**src/rtl/sprite_palette_arbiter.sv**
```systemverilog
// Sprite palette arbiter: two sprite pixel requesters share one combinational
// 16-entry palette. Round-robin grant, index register then RGB register,
// valid/ready backpressure, and a transparent-key flag for the compositor.
module sprite_palette_arbiter #(
    parameter int          TAG_W        = 10,
    parameter logic [3:0]  TRANSP_INDEX = 4'd1
) (
    input  logic             Clk,
    input  logic             Reset_n,
    input  logic             req0_valid,
    input  logic [3:0]       req0_index,
    input  logic [TAG_W-1:0] req0_tag,
    output logic             req0_ready,
    input  logic             req1_valid,
    input  logic [3:0]       req1_index,
    input  logic [TAG_W-1:0] req1_tag,
    output logic             req1_ready,
    output logic [3:0]       pal_index,
    input  logic [3:0]       pal_red,
    input  logic [3:0]       pal_green,
    input  logic [3:0]       pal_blue,
    output logic             out_valid,
    input  logic             out_ready,
    output logic             out_src,
    output logic [TAG_W-1:0] out_tag,
    output logic [11:0]      out_rgb,
    output logic             out_transparent
);

    logic             s1_valid;
    logic             s1_src;
    logic [3:0]       s1_index;
    logic [TAG_W-1:0] s1_tag;
    logic             last_grant;
    logic             stall;
    logic             s1_en;
    logic             grant0;
    logic             grant1;

    function automatic logic is_transp(input logic [3:0] idx);
        return idx == TRANSP_INDEX;
    endfunction

    // A full output register that downstream refuses freezes the whole pipe.
    assign stall = out_valid & ~out_ready;
    assign s1_en = ~stall;

    // last_grant=1 means requester 1 won last, so requester 0 wins a tie next.
    assign grant0 = s1_en & req0_valid & (~req1_valid | last_grant);
    assign grant1 = s1_en & req1_valid & (~req0_valid | ~last_grant);

    assign req0_ready = grant0;
    assign req1_ready = grant1;
    assign pal_index  = s1_index;

    // Stage 1: capture the granted pixel and remember who won.
    always_ff @(posedge Clk or negedge Reset_n) begin
        if (!Reset_n) begin
            s1_valid   <= 1'b0;
            s1_src     <= 1'b0;
            s1_index   <= 4'd0;
            s1_tag     <= '0;
            last_grant <= 1'b1;
        end else if (s1_en) begin
            s1_valid <= grant0 | grant1;
            if (grant0) begin
                s1_src     <= 1'b0;
                s1_index   <= req0_index;
                s1_tag     <= req0_tag;
                last_grant <= 1'b0;
            end else if (grant1) begin
                s1_src     <= 1'b1;
                s1_index   <= req1_index;
                s1_tag     <= req1_tag;
                last_grant <= 1'b1;
            end
        end
    end

    // Stage 2: register the palette response and transparency key.
    always_ff @(posedge Clk or negedge Reset_n) begin
        if (!Reset_n) begin
            out_valid       <= 1'b0;
            out_src         <= 1'b0;
            out_tag         <= '0;
            out_rgb         <= 12'd0;
            out_transparent <= 1'b0;
        end else if (!stall) begin
            out_valid       <= s1_valid;
            out_src         <= s1_src;
            out_tag         <= s1_tag;
            out_rgb         <= {pal_red, pal_green, pal_blue};
            out_transparent <= is_transp(s1_index);
        end
    end

endmodule

```
**config.mk**
```make
export PLATFORM = ihp-sg13g2
export DESIGN_NAME = sprite_palette_arbiter
export DESIGN_NICKNAME = d
export VERILOG_FILES = /design/src/rtl/sprite_palette_arbiter.sv
export SDC_FILE = /design/constraint.sdc
export NUM_CORES = 1
export LEC_CHECK = 0
export ABC_CLOCK_PERIOD_IN_PS = 2900
export BUFFER_PORTS_ARGS = -buffer_cell sg13g2_buf_4
export CAP_MARGIN = 20
export CORE_ASPECT_RATIO = 1.2
export CORE_MARGIN = 22
export CORE_UTILIZATION = 45
export DETAILED_ROUTE_END_ITERATION = 10
export MAX_ROUTING_LAYER = Metal4
export PLACE_DENSITY = 0.78
export SETUP_SLACK_MARGIN = 0.2
export SYNTH_ARGS = -nofsm -noshare
export SYNTH_HDL_FRONTEND = slang
export SYNTH_SLANG_ARGS = --single-unit
```
**constraint.sdc**
```tcl
create_clock -name Clk -period 2.9 [get_ports Clk]
set_clock_uncertainty 0.2 [all_clocks]
set_input_delay 0.725 -clock Clk [delete_from_list [all_inputs] [get_ports Clk]]
set_output_delay 0.725 -clock Clk [all_outputs]
set_load 0.01 [all_outputs]
```
==> flow_metrics.tcl <==
set metrics [dict create \
    yosysSeqAreaShare_pct 61.8 \
    grt_usage_pct 8.03 \
    drt_iter0_drc 52 \
    hold_depth 2 \
    drtPass1Iterations 4 \
    wl_per_cell_um 26.5 \
    die_h_um 138 \
    clock_sinks 42 \
    power.leakage_nw 196 \
    cts_tree "done" \
    drive_gt1_share_pct 37.0 \
    cp-startpoint "out_ready" \
    synth.avg_cell_area_um2 21.0 \
    max_cap_violations 0 \
    path_class "in -> out" \
    fp.dieW_um 123 \
    postCtsSetupBuffers 0 \
    hold_slack_ps 88.5 \
    cts_buffer_depth 2 \
    slew_violations 0 \
    final-hold-violation-count 0 \
    wl_mm 6.81 \
    cp.arrival_ps 1350 \
    tightest_slew_ps 326 \
    power.density_nw_per_um2 323 \
    initial_utilization_pct 46.9 \
    core_area_um2 7100 \
    cts_buffers 9 \
    path_clk_slew_ps 40 \
    path_max_fanout 8 \
    critPathCaptureType "output port" \
    setup_viol 0 \
    rows 24 \
    synth_area_um2 3330 \
    io_pins 76 \
    fin_nets 298 \
    clock.fmax_mhz 439 \
    place.gp.congestion 0.689 \
    drv_fanout 0 \
    yosys_register_bits 42 \
    status "completed" \
    gr-total-overflow 0 \
    tapCellCount 0 \
    clk_latency_ps 220 \
    diodes 0 \
    synthDistinctLibCells 19 \
    hold_buffers 0 \
    grt_pass1_wl_mm 10.4 \
    cts_resized 0 \
    fin_setup_tns_ps 0 \
    area_growth_pct 35.7 \
    r2r_setup_slack_ps 1520 \
    grt_start_max_net_pins 9 \
    regArea_um2 2060 \
    hold_end "out_valid" \
    die_area_um2 16900 \
    fin_crit_sh_pct 78.6 \
    cts_root_buffer "buf_4" \
    fillers 365 \
    hold_path.startpoint "s1_valid" \
    synthFlopType "dfrbpq_1" \
    rr_worst_depth 5 \
    vdd_drop_max_v 0.00368 \
    placement.io_buffers 75 \
    syn_nets 204 \
    yosysWarnings 1 \
    min_period_ps 2280 \
    crit_required_ps 1980 \
    synthCells 159 \
    r2r-end "out_tag[3]" \
    hold_path.class "reg -> reg" \
    r2r_start "out_valid" \
    htree_levels 3 \
    dpl.hpwl_mm 5.80 \
    critPathLaunchType "primary input" \
    dr_total_vias 1391 \
    relSlewSlack_pct 87.0 \
    antenna_found_initial 0 \
    multi_input_area_um2 976 \
    rsz0062_at_grt "false" \
    viasPerCell 5.41 \
    grt_pass1_vias 1542 \
    drc 0 \
    antenna_left 0 \
]
## worst max-delay path by stage
stage | endpoint | slack, ps
2_1_floorplan | req0_ready | 790
4_1_cts | req0_ready | 610
3_5_place_dp | req0_ready | 610
6_report | req0_ready | 620
5_1_grt | req0_ready | 560
3_3_place_gp | req0_ready | 620
## cells in the mapped netlist (2+ instances only)
cell	n	area share, %
o21ai_1	13	3.5
a21oi_2	9	3.9
a21oi_1	6	1.6
buf_4	2	0.87
inv_1	16	2.6
buf_1	2	0.44
nand2_1	29	6.3
buf_8	4	2.8
a22oi_1	14	4.6
mux2_1	14	7.6
dfrbpq_1	42	62
## critical path, cell delays in order
cell and delay [ps]:
buf_4 70, nand2b_2 110, nand3_1 250, inv_8 80, buf_4 110
## power by group
group | internal (mW) | switching [mW]
clock | 0.120 | 0.126
combinational | 0.152 | 0.121
sequential | 0.906 | 0.0345
total | 1.18 | 0.281
## routing by layer
layer	vias up	wire, um	GRT usage [%]
Metal4	0	45	0
Metal5	-	0	-
Metal2	615	3950	15.3
Metal1	764	-	-
Metal3	12	2810	8.63
## cell type report
type | instances | share of cell area (%)
timing repair buffer | 93 | 27.0
clock buffer | 9 | 2.89
multi-input combinational | 90 | 21.6
sequential | 42 | 45.5
clock inverter | 6 | 0.722
inverter | 17 | 2.33
## state kept, by name, summed over array words and instances, names as in the netlist
name and count:
last_grant 1, out_rgb 12, out_src 1, out_tag 10, out_transparent 1, out_valid 1
pal_index 4, s1_src 1, s1_tag 10, s1_valid 1
## layout by cell type, fill, tap and decap left out
cell type	Yosys	layout
buf_1	2	18
dfrbpq_1	42	42
inv_8	1	1
o21ai_1	13	13
nand3_1	1	1
nor4_1	1	1
nand2b_2	1	1
mux2_1	14	14
a21oi_2	9	9
buf_4	2	84
a21oi_1	6	6
nand2_1	29	29
a22oi_1	14	14
inv_1	16	22
nor2b_1	1	1
a21o_1	1	1
## stage by stage
stage / total power [mW] / utilization, % / cells / cell area [um2] / setup WS, ps
finish: 1.46 / 63.7 / 257 / 4520 / 622
global route: 1.52 / 63.7 / 257 / 4520 / 564
CTS: 1.47 / 63.7 / 257 / 4520 / 608
detailed placement: 1.23 / 61.4 / 242 / 4360 / 613
global placement: 1.22 / 61.4 / 242 / 4360 / 617
floorplan: 1.08 / - / 159 / 3330 / 794
## cell families (layout without fill, tap and decap cells)
family                 Yosys count  count (layout)  share of synthesized area (%)
AOI/OAI and AO/OA               43              43                           14.0
buffers and inverters           27             125                           8.93
DFF                             42              42                           61.8
muxes                           14              14                           7.63
and+or+nand+nor                 33              33                           7.63
(Power assumes the default switching activity.)
